==> config.mk <==
export PLATFORM = asap7
export DESIGN_NAME = riscv_i32_dmem_sequencer
export DESIGN_NICKNAME = d
export VERILOG_FILES = /design/src/rtl/riscv_i32_dmem_sequencer_pkg.sv /design/src/rtl/riscv_i32_dmem_lane_align.sv /design/src/rtl/riscv_i32_dmem_sequencer.sv
export SDC_FILE = /design/constraint.sdc
export NUM_CORES = 1
export LEC_CHECK = 0
export ABC_AREA = 1
export BUFFER_PORTS_ARGS = -buffer_cell BUFx2_ASAP7_75t_R
export CORE_ASPECT_RATIO = 0.8
export CORE_MARGIN = 1.5
export CORE_UTILIZATION = 62
export CORNER = TC
export DETAILED_ROUTE_END_ITERATION = 10
export GPL_ROUTABILITY_DRIVEN = 0
export PLACE_DENSITY = 0.95
export SETUP_SLACK_MARGIN = 5.0
export SYNTH_ARGS = -nofsm -noshare
export SYNTH_HDL_FRONTEND = slang
export SYNTH_SLANG_ARGS = --single-unit
==> constraint.sdc <==
# times in ps, capacitances in fF
create_clock -name clk -period 570 [get_ports clk]
set_input_delay 85.5 -clock clk [delete_from_list [all_inputs] [get_ports clk]]
set_output_delay 85.5 -clock clk [all_outputs]
set_load 2 [all_outputs]
==> src/rtl/riscv_i32_dmem_sequencer_pkg.sv <==
// Shared definitions for the RV32I data-memory sequencer: access widths, FSM states,
// the per-beat memory request record and small decode helpers.
package riscv_i32_dmem_sequencer_pkg;

   localparam logic [1:0] MW_BYTE = 2'd0;
   localparam logic [1:0] MW_HALF = 2'd1;
   localparam logic [1:0] MW_WORD = 2'd2;

   typedef enum logic [1:0] {
      ST_IDLE  = 2'd0,
      ST_BEAT0 = 2'd1,
      ST_BEAT1 = 2'd2,
      ST_TRAP  = 2'd3
   } t_dmem_state;

   typedef struct packed {
      logic [31:0] address;
      logic [3:0]  byte_enable;
      logic        read_enable;
      logic        write_enable;
      logic [31:0] write_data;
   } t_dmem_beat;

   // Width encodings 2 and 3 both mean a full word.
   function automatic logic [3:0] width_mask(input logic [1:0] width);
      case (width)
         MW_BYTE: width_mask = 4'b0001;
         MW_HALF: width_mask = 4'b0011;
         default: width_mask = 4'b1111;
      endcase
   endfunction

   function automatic logic is_misaligned(input logic [1:0] width, input logic [1:0] off);
      is_misaligned = ((width == MW_HALF) && off[0]) ||
                      ((width[1] == 1'b1) && (off != 2'd0));
   endfunction

endpackage

==> src/rtl/riscv_i32_dmem_lane_align.sv <==
// Byte-lane steering for data memory: rotates store data into lanes, and merges,
// rotates back, masks and sign-extends load data from one or two beats.
module riscv_i32_dmem_lane_align
   import riscv_i32_dmem_sequencer_pkg::*;
(
   input  logic [1:0]  wr_off_i,
   input  logic [31:0] wr_data_i,
   output logic [31:0] wr_data_o,
   input  logic [1:0]  rd_off_i,
   input  logic [1:0]  rd_width_i,
   input  logic        rd_unsigned_i,
   input  logic [3:0]  rd_lane_sel_i,
   input  logic [31:0] rd_beat0_i,
   input  logic [31:0] rd_beat1_i,
   output logic [31:0] rd_data_o
);

   logic [31:0] merged;
   logic [31:0] rotated;
   logic        sx;

   always_comb begin
      case (wr_off_i)
         2'd1:    wr_data_o = {wr_data_i[23:0], wr_data_i[31:24]};
         2'd2:    wr_data_o = {wr_data_i[15:0], wr_data_i[31:16]};
         2'd3:    wr_data_o = {wr_data_i[7:0],  wr_data_i[31:8]};
         default: wr_data_o = wr_data_i;
      endcase
   end

   // Lanes owned by the first beat come from its data; the rest from the second beat.
   always_comb begin
      // NOTE: every combinational output gets a default first so no path can infer a latch.
      merged = '0;
      for (int i = 0; i < 4; i++) begin
         merged[8*i +: 8] = rd_lane_sel_i[i] ? rd_beat0_i[8*i +: 8] : rd_beat1_i[8*i +: 8];
      end
      case (rd_off_i)
         2'd1:    rotated = {merged[7:0],  merged[31:8]};
         2'd2:    rotated = {merged[15:0], merged[31:16]};
         2'd3:    rotated = {merged[23:0], merged[31:24]};
         default: rotated = merged;
      endcase
      sx = ~rd_unsigned_i;
      case (rd_width_i)
         MW_BYTE: rd_data_o = {{24{sx & rotated[7]}},  rotated[7:0]};
         MW_HALF: rd_data_o = {{16{sx & rotated[15]}}, rotated[15:0]};
         default: rd_data_o = rotated;
      endcase
   end

endmodule

==> src/rtl/riscv_i32_dmem_sequencer.sv <==
// RV32I data-memory sequencer: turns one load/store into one or two word-aligned
// beats on a single-ported memory and returns one response per access.
module riscv_i32_dmem_sequencer
   import riscv_i32_dmem_sequencer_pkg::*;
#(
   parameter bit ALLOW_MISALIGNED = 1'b1
) (
   input  logic        clk,
   input  logic        reset_n,
   input  logic        req_valid,
   output logic        req_ready,
   input  logic        req_read,
   input  logic        req_write,
   input  logic [31:0] req_address,
   input  logic [1:0]  req_width,
   input  logic        req_unsigned,
   input  logic [31:0] req_write_data,
   output logic        mem_valid,
   output logic [31:0] mem_address,
   output logic [3:0]  mem_byte_enable,
   output logic        mem_read_enable,
   output logic        mem_write_enable,
   output logic [31:0] mem_write_data,
   input  logic        mem_ack,
   input  logic [31:0] mem_read_data,
   output logic        resp_valid,
   output logic [31:0] resp_data,
   output logic        resp_misaligned
);

   t_dmem_state state_q, state_d;
   t_dmem_beat  beat_q, beat_d;
   logic        mem_valid_q, mem_valid_d;
   logic [1:0]  off_q, off_d;
   logic [1:0]  width_q, width_d;
   logic        unsigned_q, unsigned_d;
   logic [7:0]  m8_q, m8_d;
   logic        trap_mis_q, trap_mis_d;
   logic [31:0] rbuf_q, rbuf_d;
   logic        resp_valid_q, resp_valid_d;
   logic [31:0] resp_data_q, resp_data_d;
   logic        resp_mis_q, resp_mis_d;

   logic [1:0]  req_off;
   logic [7:0]  req_m8;
   logic        req_noop;
   logic        req_mis;
   logic [31:0] store_rot;
   logic [31:0] beat0_data;
   logic [31:0] load_data;
   logic        finish;

   assign req_off  = req_address[1:0];
   assign req_m8   = {4'b0000, width_mask(req_width)} << req_off;
   assign req_noop = ~req_read & ~req_write;
   assign req_mis  = is_misaligned(req_width, req_off);

   // On a single-beat ack the beat-0 lanes are still on the bus, not yet in rbuf.
   assign beat0_data = (state_q == ST_BEAT0) ? mem_read_data : rbuf_q;

   riscv_i32_dmem_lane_align u_align (
      .wr_off_i      (req_off),
      .wr_data_i     (req_write_data),
      .wr_data_o     (store_rot),
      .rd_off_i      (off_q),
      .rd_width_i    (width_q),
      .rd_unsigned_i (unsigned_q),
      .rd_lane_sel_i (m8_q[3:0]),
      .rd_beat0_i    (beat0_data),
      .rd_beat1_i    (mem_read_data),
      .rd_data_o     (load_data)
   );

   always_comb begin
      state_d      = state_q;
      beat_d       = beat_q;
      mem_valid_d  = mem_valid_q;
      off_d        = off_q;
      width_d      = width_q;
      unsigned_d   = unsigned_q;
      m8_d         = m8_q;
      trap_mis_d   = trap_mis_q;
      rbuf_d       = rbuf_q;
      resp_valid_d = 1'b0;
      resp_data_d  = '0;
      resp_mis_d   = 1'b0;
      finish       = 1'b0;

      case (state_q)
         ST_IDLE: begin
            if (req_valid) begin
               off_d      = req_off;
               width_d    = req_width;
               unsigned_d = req_unsigned;
               m8_d       = req_m8;
               if (req_noop) begin
                  state_d    = ST_TRAP;
                  trap_mis_d = 1'b0;
               end else if (req_mis && !ALLOW_MISALIGNED) begin
                  state_d    = ST_TRAP;
                  trap_mis_d = 1'b1;
               end else begin
                  state_d             = ST_BEAT0;
                  mem_valid_d         = 1'b1;
                  beat_d.address      = {req_address[31:2], 2'b00};
                  beat_d.byte_enable  = req_m8[3:0];
                  beat_d.read_enable  = req_read;
                  beat_d.write_enable = req_write & ~req_read;
                  beat_d.write_data   = store_rot;
               end
            end
         end
         ST_BEAT0: begin
            if (mem_ack) begin
               rbuf_d = mem_read_data;
               if (m8_q[7:4] != 4'b0000) begin
                  state_d            = ST_BEAT1;
                  beat_d.address     = beat_q.address + 32'd4;
                  beat_d.byte_enable = m8_q[7:4];
               end else begin
                  finish = 1'b1;
               end
            end
         end
         ST_BEAT1: begin
            if (mem_ack) finish = 1'b1;
         end
         ST_TRAP: begin
            state_d      = ST_IDLE;
            resp_valid_d = 1'b1;
            resp_mis_d   = trap_mis_q;
         end
         default: state_d = ST_IDLE;
      endcase

      if (finish) begin
         state_d      = ST_IDLE;
         mem_valid_d  = 1'b0;
         beat_d       = '0;
         resp_valid_d = 1'b1;
         resp_data_d  = beat_q.read_enable ? load_data : 32'd0;
      end
   end

   // NOTE: sequential state uses non-blocking assignments so every register samples pre-edge values.
   always_ff @(posedge clk) begin
      if (!reset_n) begin
         state_q      <= ST_IDLE;
         beat_q       <= '0;
         mem_valid_q  <= 1'b0;
         off_q        <= '0;
         width_q      <= '0;
         unsigned_q   <= 1'b0;
         m8_q         <= '0;
         trap_mis_q   <= 1'b0;
         rbuf_q       <= '0;
         resp_valid_q <= 1'b0;
         resp_data_q  <= '0;
         resp_mis_q   <= 1'b0;
      end else begin
         state_q      <= state_d;
         beat_q       <= beat_d;
         mem_valid_q  <= mem_valid_d;
         off_q        <= off_d;
         width_q      <= width_d;
         unsigned_q   <= unsigned_d;
         m8_q         <= m8_d;
         trap_mis_q   <= trap_mis_d;
         rbuf_q       <= rbuf_d;
         resp_valid_q <= resp_valid_d;
         resp_data_q  <= resp_data_d;
         resp_mis_q   <= resp_mis_d;
      end
   end

   assign req_ready        = (state_q == ST_IDLE);
   assign mem_valid        = mem_valid_q;
   assign mem_address      = beat_q.address;
   assign mem_byte_enable  = beat_q.byte_enable;
   assign mem_read_enable  = beat_q.read_enable;
   assign mem_write_enable = beat_q.write_enable;
   assign mem_write_data   = beat_q.write_data;
   assign resp_valid       = resp_valid_q;
   assign resp_data        = resp_data_q;
   assign resp_misaligned  = resp_mis_q;

endmodule
==> Flow_metrics.wiki, run 1 <==
{| class="wikitable"
! Metric !! Value
|-
| Headroom to the max-slew limit || around 31%
|-
| Antenna cell count || 0
|-
| Growth of design area from synthesis to finish || 13.4%
|-
| Port-buffer cells || roughly 210
|-
| Post-DP HPWL || between 2000 and 3000 um
|-
| Highest ir drop seen on vdd || about 2800 uV
|-
| Std-Cell Core Area || roughly 230 um^2
|-
| Worst-case register-to-register setup slack || ~140 ps
|-
| Largest fanout of any net on the critical path || 34
|-
| Top cell type's share of synthesized area || 29.8%
|-
| Post-route insts no fill || approximately 1,500
|-
| Worst slew pin tran || between 200 and 250 ps
|-
| Design internal power || just over 700 uW
|-
| Sinks on the clock net || 148
|-
| Total detailed-routing wirelength || ~3300 um
|-
| Cell type contributing the most total cell area after synthesis || DFFHQNx1
|-
| Remaining design rule violation count || 0
|-
| Placement Rows || 50
|-
| Switching part of the total power || a little under two fifths
|-
| Final clock skew || roughly 5.1 ps
|-
| Required time at the endpoint of the critical path || around 640 ps
|-
| Mapped Cells || roughly 1,200
|-
| FMAX || approximately 2300 MHz
|-
| Final hold viol count || 0
|-
| Leak Pwr || between 100 and 150 nW
|-
| Max-capacitance violation count || 0
|-
| Share of the synthesized area in compound gates (AO/OA/AOI/OAI) || a little under 40%
|-
| Switching Power || approximately 420 uW
|-
| Synthesis-stage register bit count || approximately 150
|-
| Final number of setup-violating endpoints || 0
|-
| Final-layout setup total negative slack || 0 ps
|-
| Antenna violation net count after detailed routing || 0
|-
| Type of the most critical hold path || in2reg
|-
| Resize count post-CTS || 0
|-
| Wire length of the first global-routing pass || between 5000 and 6000 um
|-
| Result of the run || finished, final reports clean
|-
| Number of primary I/O pins || approximately 210
|-
| First drt pass iteration count || 4
|-
| RSZ-0062 raised after global routing || false
|-
| Mapped Avg Cell Area || between 0.1 and 0.15 um^2
|-
| Post-Syn Area || around 140 um^2
|-
| Cell Pwr Density || slightly below 7000 nW/um^2
|-
| Worst-Skew Late Latency || 84 ps
|-
| Max-slew violations || 0
|-
| Fraction of layout instances using a drive strength above 1 || 30.4%
|-
| Simple-Gate Fraction of Synth Area || 20.3%
|-
| Final-layout fill cell count || between 1,000 and 1,500
|-
| Global-route total usage across every layer || approximately an eighth
|-
| Root Buffer || BUFx4
|-
| CTS tree || built
|-
| Layout Nets || around 1,500
|-
| Warning count from the yosys run || 1
|-
| Top post-synthesis cells by count || INVx1 (199), DFFHQNx1 (148), AOI21x1 (124), NOR2x1 (124), NAND2x1 (103)
|-
| Total number of H-tree levels || 4
|-
| Fraction of the mapped netlist area in adder cells || 0%
|-
| Share of total power in the clock network || between 20 and 30%
|-
| Vias in the first global route || between 10,000 and 15,000
|-
| Effective utilization at floorplan || a little over three fifths
|-
| Synth area leaders || DFFHQNx1 (30%), AOI21x1 (10%), OAI21x1 (7.7%), NOR2x1 (7.5%), NAND2x1 (6.2%)
|-
| Number of placed instances, taps included || 1,482
|-
| Share of the synthesized netlist area taken by xor and xnor gates || less than 1%
|-
| Total power after layout || 1.14 mW
|-
| Capturing element type of the critical path || flip-flop
|-
| Share of the yosys chip area belonging to registers || 29.8%
|-
| Most repeated cell in the gate-level netlist after synthesis || INVx1
|-
| Combinational share of power || between 30% and 40%
|-
| Netlist cell types || 31
|-
| Clock buffer count from CTS || 17
|-
| Number of vias after detailed routing || between 10,000 and 15,000
|-
| Combinational family with the most area after synthesis || compound AO/OA/AOI/OAI gates
|-
| Clock-pin transition on the worst setup and hold timing paths || around 17 ps
|-
| Detailed-route vias per instance || between 7 and 8
|-
| Die ar. || ~330 um^2
|-
| Total overflow reported by the global router || 0
|-
| Routed WL per cell || 2.18 um
|-
| Clock tree buffer depth || 2
|-
| Final period demand of the worst path || 428 ps
|-
| Starting DRT DRC Count || around 230
|-
| WS Path Type || reg2reg
|-
| Main synth FF type || DFFHQNx1
|-
| Horizontal die dimension || about 20 um
|-
| Setup bufs post-CTS || 0
|-
| Post-synthesis async set-or-reset flop share || 0%
|-
| # hold bufs at CTS || 0
|-
| Die Span Y || 16.7 um
|-
| Tcrit/Tclk final || around three quarters
|-
| Register share of total power || around 36%
|-
| Startpoint kind of the worst setup timing path || flip-flop
|-
| Maximum number of pins on one net before global-route repair || 45
|-
| Worst Path Arrival || around 500 ps
|}
## placed cells by master, fill, tap and decap left out
cell type  instances
BUFx2            208
INVx1            198
DFFHQNx1         148
NOR2x1           124
AOI21x1          124
NAND2x1          103
OAI21x1           95
OA21x2            72
AO22x1            52
AO21x1            38
AND2x2            36
OA211x2           34
OAI22x1           30
OR3x1             18
BUFx10            17
BUFx3             17
AND3x1            15
OA22x2            13
NAND3x1           12
AOI22x1           12
AOI211x1           8
INVx2              7
INVx3              5
NOR2x2             4
NAND2x2            3
INVx5              3
XOR2x2             3
TIELOx1            3
BUFx24             3
NOR3x1             2
AO32x1             1
OR2x2              1
AND4x1             1
BUFx4              1
INVx6              1
BUFx4f             1
## power by group through the flow
stage	logic (mW)	registers (mW)	clock network, mW
CTS	0.407	0.405	0.321
finish	0.409	0.405	0.321
global route	0.428	0.406	0.331
detailed placement	0.406	0.415	0
floorplan	0.346	0.407	0
global placement	0.399	0.414	0
## critical path, stage by stage (launching register included)
cell and delay (ps):
DFFHQNx1 97, INVx2 39, NAND2x2 21, INVx2 13, BUFx3 45, AOI22x1 34, NAND2x1 18, INVx2 70
OAI21x1 30, AOI21x1 18
## flip-flops by register name, summed over array words and instances (netlist names)
| signal | count |
|---|---|
| rbuf_q | 32 |
| width_q | 2 |
| mem_read_enable | 1 |
| state_q | 2 |
| resp_valid | 1 |
| mem_address | 30 |
| resp_data | 32 |
| unsigned_q | 1 |
| mem_write_data | 32 |
| m8_q | 7 |
| mem_byte_enable | 4 |
| mem_valid | 1 |
| mem_write_enable | 1 |
| off_q | 2 |
## routing by layer
metal	share of wire [%]	wire, um	GRT usage (%)
M7	0.12	4	0.135
M4	14	462	4.43
M2	36	1180	27.7
M6	0	0	0
M5	4.1	134	3.24
M3	46	1510	22.3
## kinds of logic after synthesis
logic type / count (synthesis)
compound gates: 479
flops: 148
xor+xnor: 3
simple gates: 319
buf+inv: 280
other cells: 1
## through the flow
step | hold WS [ps] | instance area (um^2) | utilization, % | worst slack [ps]
floorplan | 51.4 | 145 | - | 262
global placement | 56.2 | 158 | 68.7 | 163
detailed placement | 56.5 | 158 | 68.7 | 156
CTS | 21.8 | 164 | 71.2 | 153
global route | 18.9 | 164 | 71.2 | 128
finish | 23.5 | 164 | 71.2 | 142
## path summary, 6_finish.rpt
check	start	endpoint	cells after the start
max	state_q[0]$_SDFFE_PP0P_	mem_address[23]$_SDFFE_PP0P_	9
max reg2reg	state_q[0]$_SDFFE_PP0P_	mem_address[23]$_SDFFE_PP0P_	9
min reg2reg	mem_byte_enable[0]$_SDFFE_PP0P_	mem_byte_enable[0]$_SDFFE_PP0P_	1
min	req_address[17]	mem_address[17]$_SDFFE_PP0P_	3
## final cells by class
cell class | count | area [um^2] | share of cell area (%)
clock buffer | 23 | 5.07 | 3.09
clock inverter | 8 | 0.685 | 0.418
inverter | 206 | 9.17 | 5.59
multi-input combinational | 801 | 86.4 | 52.6
sequential | 148 | 43.2 | 26.3
tap | 100 | 2.92 | 1.78
tie | 3 | 0.131 | 0.0800
timing repair buffer | 224 | 16.6 | 10.1
(Power assumes the default switching activity.)
==> inputs of run 2 (changes only) <==
- CORE_UTILIZATION: 62 -> 57
- clock period: 570 -> 437 ps (I/O delays scaled with it)
==> Flow_metrics.wiki, run 2 (same netlist as run 1, synthesis figures left out) <==
{| class="wikitable"
! Metric !! Value
|-
| Logic depth of the worst register-to-register path || 8
|-
| Total non-filler cell area in the finished layout || about 170 um^2
|-
| Post-route insts no fill || roughly 1,500
|-
| Commonest cells after routing, fill and taps aside || BUFx2 (220), INVx1 (198), DFFHQNx1 (148)
|-
| Antenna violation net count after detailed routing || 0
|-
| Root Buffer || BUFx4
|-
| Routed WL per cell || 2.17 um
|-
| Post-DP HPWL || approximately 2500 um
|-
| Remaining design rule violation count || 0
|-
| FMAX || approximately 2500 MHz
|-
| Total detailed-routing wirelength || 3340 um
|-
| Total power after layout || between 1 and 1.5 mW
|-
| Detailed-routed wire length on M3 || between 1000 and 1500 um
|-
| Startpoint kind of the worst setup timing path || flip-flop
|-
| Highest ir drop seen on vdd || ~3700 uV
|-
| M2 wire length || 1130 um
|-
| Final clock skew || 6.02 ps
|-
| Layout Nets || approximately 1,500
|-
| Launch point of the worst hold path || req_address[24]
|-
| Capture point of the worst reg-to-reg path || mem_address[7]$_SDFFE_PP0P_
|-
| Worst reg2reg startpoint || state_q[1]$_SDFFE_PP0P_
|-
| Type of the most critical hold path || in2reg
|-
| Starting DRT DRC Count || 312
|-
| First drt pass iteration count || 4
|-
| Maximum number of pins on one net before global-route repair || 55
|-
| Result of the run || finished, final reports clean
|-
| Effective utilization at floorplan || slightly below 60%
|-
| Wire length of the first global-routing pass || approximately 5300 um
|-
| Die Span Y || 17.2 um
|-
| Resize count post-CTS || 0
|-
| Total overflow reported by the global router || 0
|-
| Sequence of cells on the critical path || NAND2x2 > INVx2 > NAND2x1 > NAND2x1 > AND2x2 > NOR2x2 > INVx2 > AOI21x1
|-
| Worst Path Arrival || ~470 ps
|-
| Total number of H-tree levels || 4
|-
| Headroom to the max-slew limit || 49.4%
|-
| Setup slack of the critical path after layout || 36.6 ps
|-
| Capturing element type of the critical path || flip-flop
|-
| Growth of design area from synthesis to finish || 15.8%
|-
| Worst hold endpoint || mem_address[24]$_SDFFE_PP0P_
|-
| WS Path Type || reg2reg
|-
| Worst Hold Depth || 3
|-
| Number of placed instances, taps included || between 1,000 and 1,500
|-
| Setup bufs post-CTS || 0
|-
| Required time at the endpoint of the critical path || 504 ps
|-
| Clock tree buffer depth || 2
|-
| Final hold viol count || 0
|-
| CTS tree || built
|-
| Cell type of the slowest stage on the worst timing path || DFFHQNx1
|-
| Worst-case register-to-register setup slack || ~37 ps
|-
| Placement Rows || 52
|-
| Detailed-route vias per instance || 7.46
|-
| Final period demand of the worst path || approximately 400 ps
|-
| Worst slew pin tran || approximately 160 ps
|-
| Vias in the first global route || ~10,000
|-
| Cell Pwr Density || slightly below 9000 nW/um^2
|-
| Port-buffer cells || between 200 and 250
|-
| Final-layout fill cell count || 1,184
|-
| Fraction of layout instances using a drive strength above 1 || 31.3%
|-
| Max incr delay on CP || 99 ps
|-
| Horizontal die dimension || roughly 21 um
|-
| Clock buffer count from CTS || 17
|-
| Antenna cell count || 0
|-
| Tcrit/Tclk final || approximately nine tenths
|-
| Pre-CTS setup slack || 47.3 ps
|-
| Std-Cell Core Area || 249 um^2
|-
| M4 routed WL || 508 um
|-
| Number of primary I/O pins || between 200 and 250
|-
| Final-layout setup total negative slack || 0 ps
|-
| Clock-pin transition on the worst setup and hold timing paths || between 15 and 20 ps
|-
| Number of vias after detailed routing || approximately 11,000
|-
| Leading cell type in the layout, fill and taps excluded || BUFx2
|-
| Max-capacitance violation count || 0
|-
| Die ar. || about 360 um^2
|-
| Leak Pwr || roughly 140 nW
|-
| Largest fanout of any net on the critical path || 28
|-
| Global-route total usage across every layer || between 10% and 20%
|-
| Instance area at placement || 159 um^2
|-
| Sinks on the clock net || roughly 150
|-
| Max-slew violations || 0
|-
| Final number of setup-violating endpoints || 0
|-
| RSZ-0062 raised after global routing || false
|-
| Worst-Skew Late Latency || between 80 and 90 ps
|}
run 2: cell count changes in the layout (fill, tap and decap cells not counted), sizes merged:
| cell | change |
|---|---|
| CKINVDC | +8 |
| INV | -2 |
| BUF | +13 |
run 2: area by class of cell:
class                           instances  area, um^2  share of cell area, %
Timing Repair Buffer                  242        18.3                   10.9
Tie cell                                3       0.131                 0.0783
Clock buffer                           18        3.81                   2.27
Multi-Input combinational cell        801        86.4                   51.6
Inverter                              206        9.17                   5.48
Tap cell                              104        3.03                   1.81
Clock inverter                         14        3.56                   2.12
Sequential cell                       148        43.2                   25.8
run 2: worst max-delay path by stage:
stage	depth (start not counted)	startpoint	to
final	8	state_q[1]$_SDFFE_PP0P_	mem_address[7]$_SDFFE_PP0P_
after global placement	8	state_q[1]$_SDFFE_PP0P_	mem_address[11]$_SDFFE_PP0P_
after CTS	8	state_q[1]$_SDFFE_PP0P_	mem_address[3]$_SDFFE_PP0P_
after detailed placement	8	state_q[1]$_SDFFE_PP0P_	mem_address[7]$_SDFFE_PP0P_
after global routing	8	state_q[1]$_SDFFE_PP0P_	mem_address[7]$_SDFFE_PP0P_
after floorplan	9	mem_address[2]$_SDFFE_PP0P_	mem_address[24]$_SDFFE_PP0P_
run 2: where the power goes:
part	total, mW	internal [mW]	leakage, nW	switching, mW
logic	0.543	0.199	99.6	0.344
registers	0.523	0.480	32.9	0.0429
clock network	0.424	0.213	8.49	0.211
total	1.49	0.892	141	0.598
run 2: critical path, delay by kind of cell (launching register included):
family	cells	cell delay, ps
compound gates	1	29
buf+inv	2	96
flops	1	99
simple gates	5	149
run 2: per-layer routing:
layer	share of wire, %	track usage (%)
M2	34	26.1
M3	45	20.1
M4	15	4.30
M5	6.1	4.27
M6	0.090	0
M7	0	0
run 2: what timing repair did:
item	4_1_cts	5_1_grt
endpoints found under the setup margin	0	0
hold endpoints to repair	0	13
hold buffers	0	13
run 2: per-stage QoR:
step,utilization [%],hold slack [ps]
floorplan,-,51.4
global placement,63.8,53.4
detailed placement,63.8,53.2
CTS,66.8,0.411
global route,67.1,0.206
finish,67.1,3.72
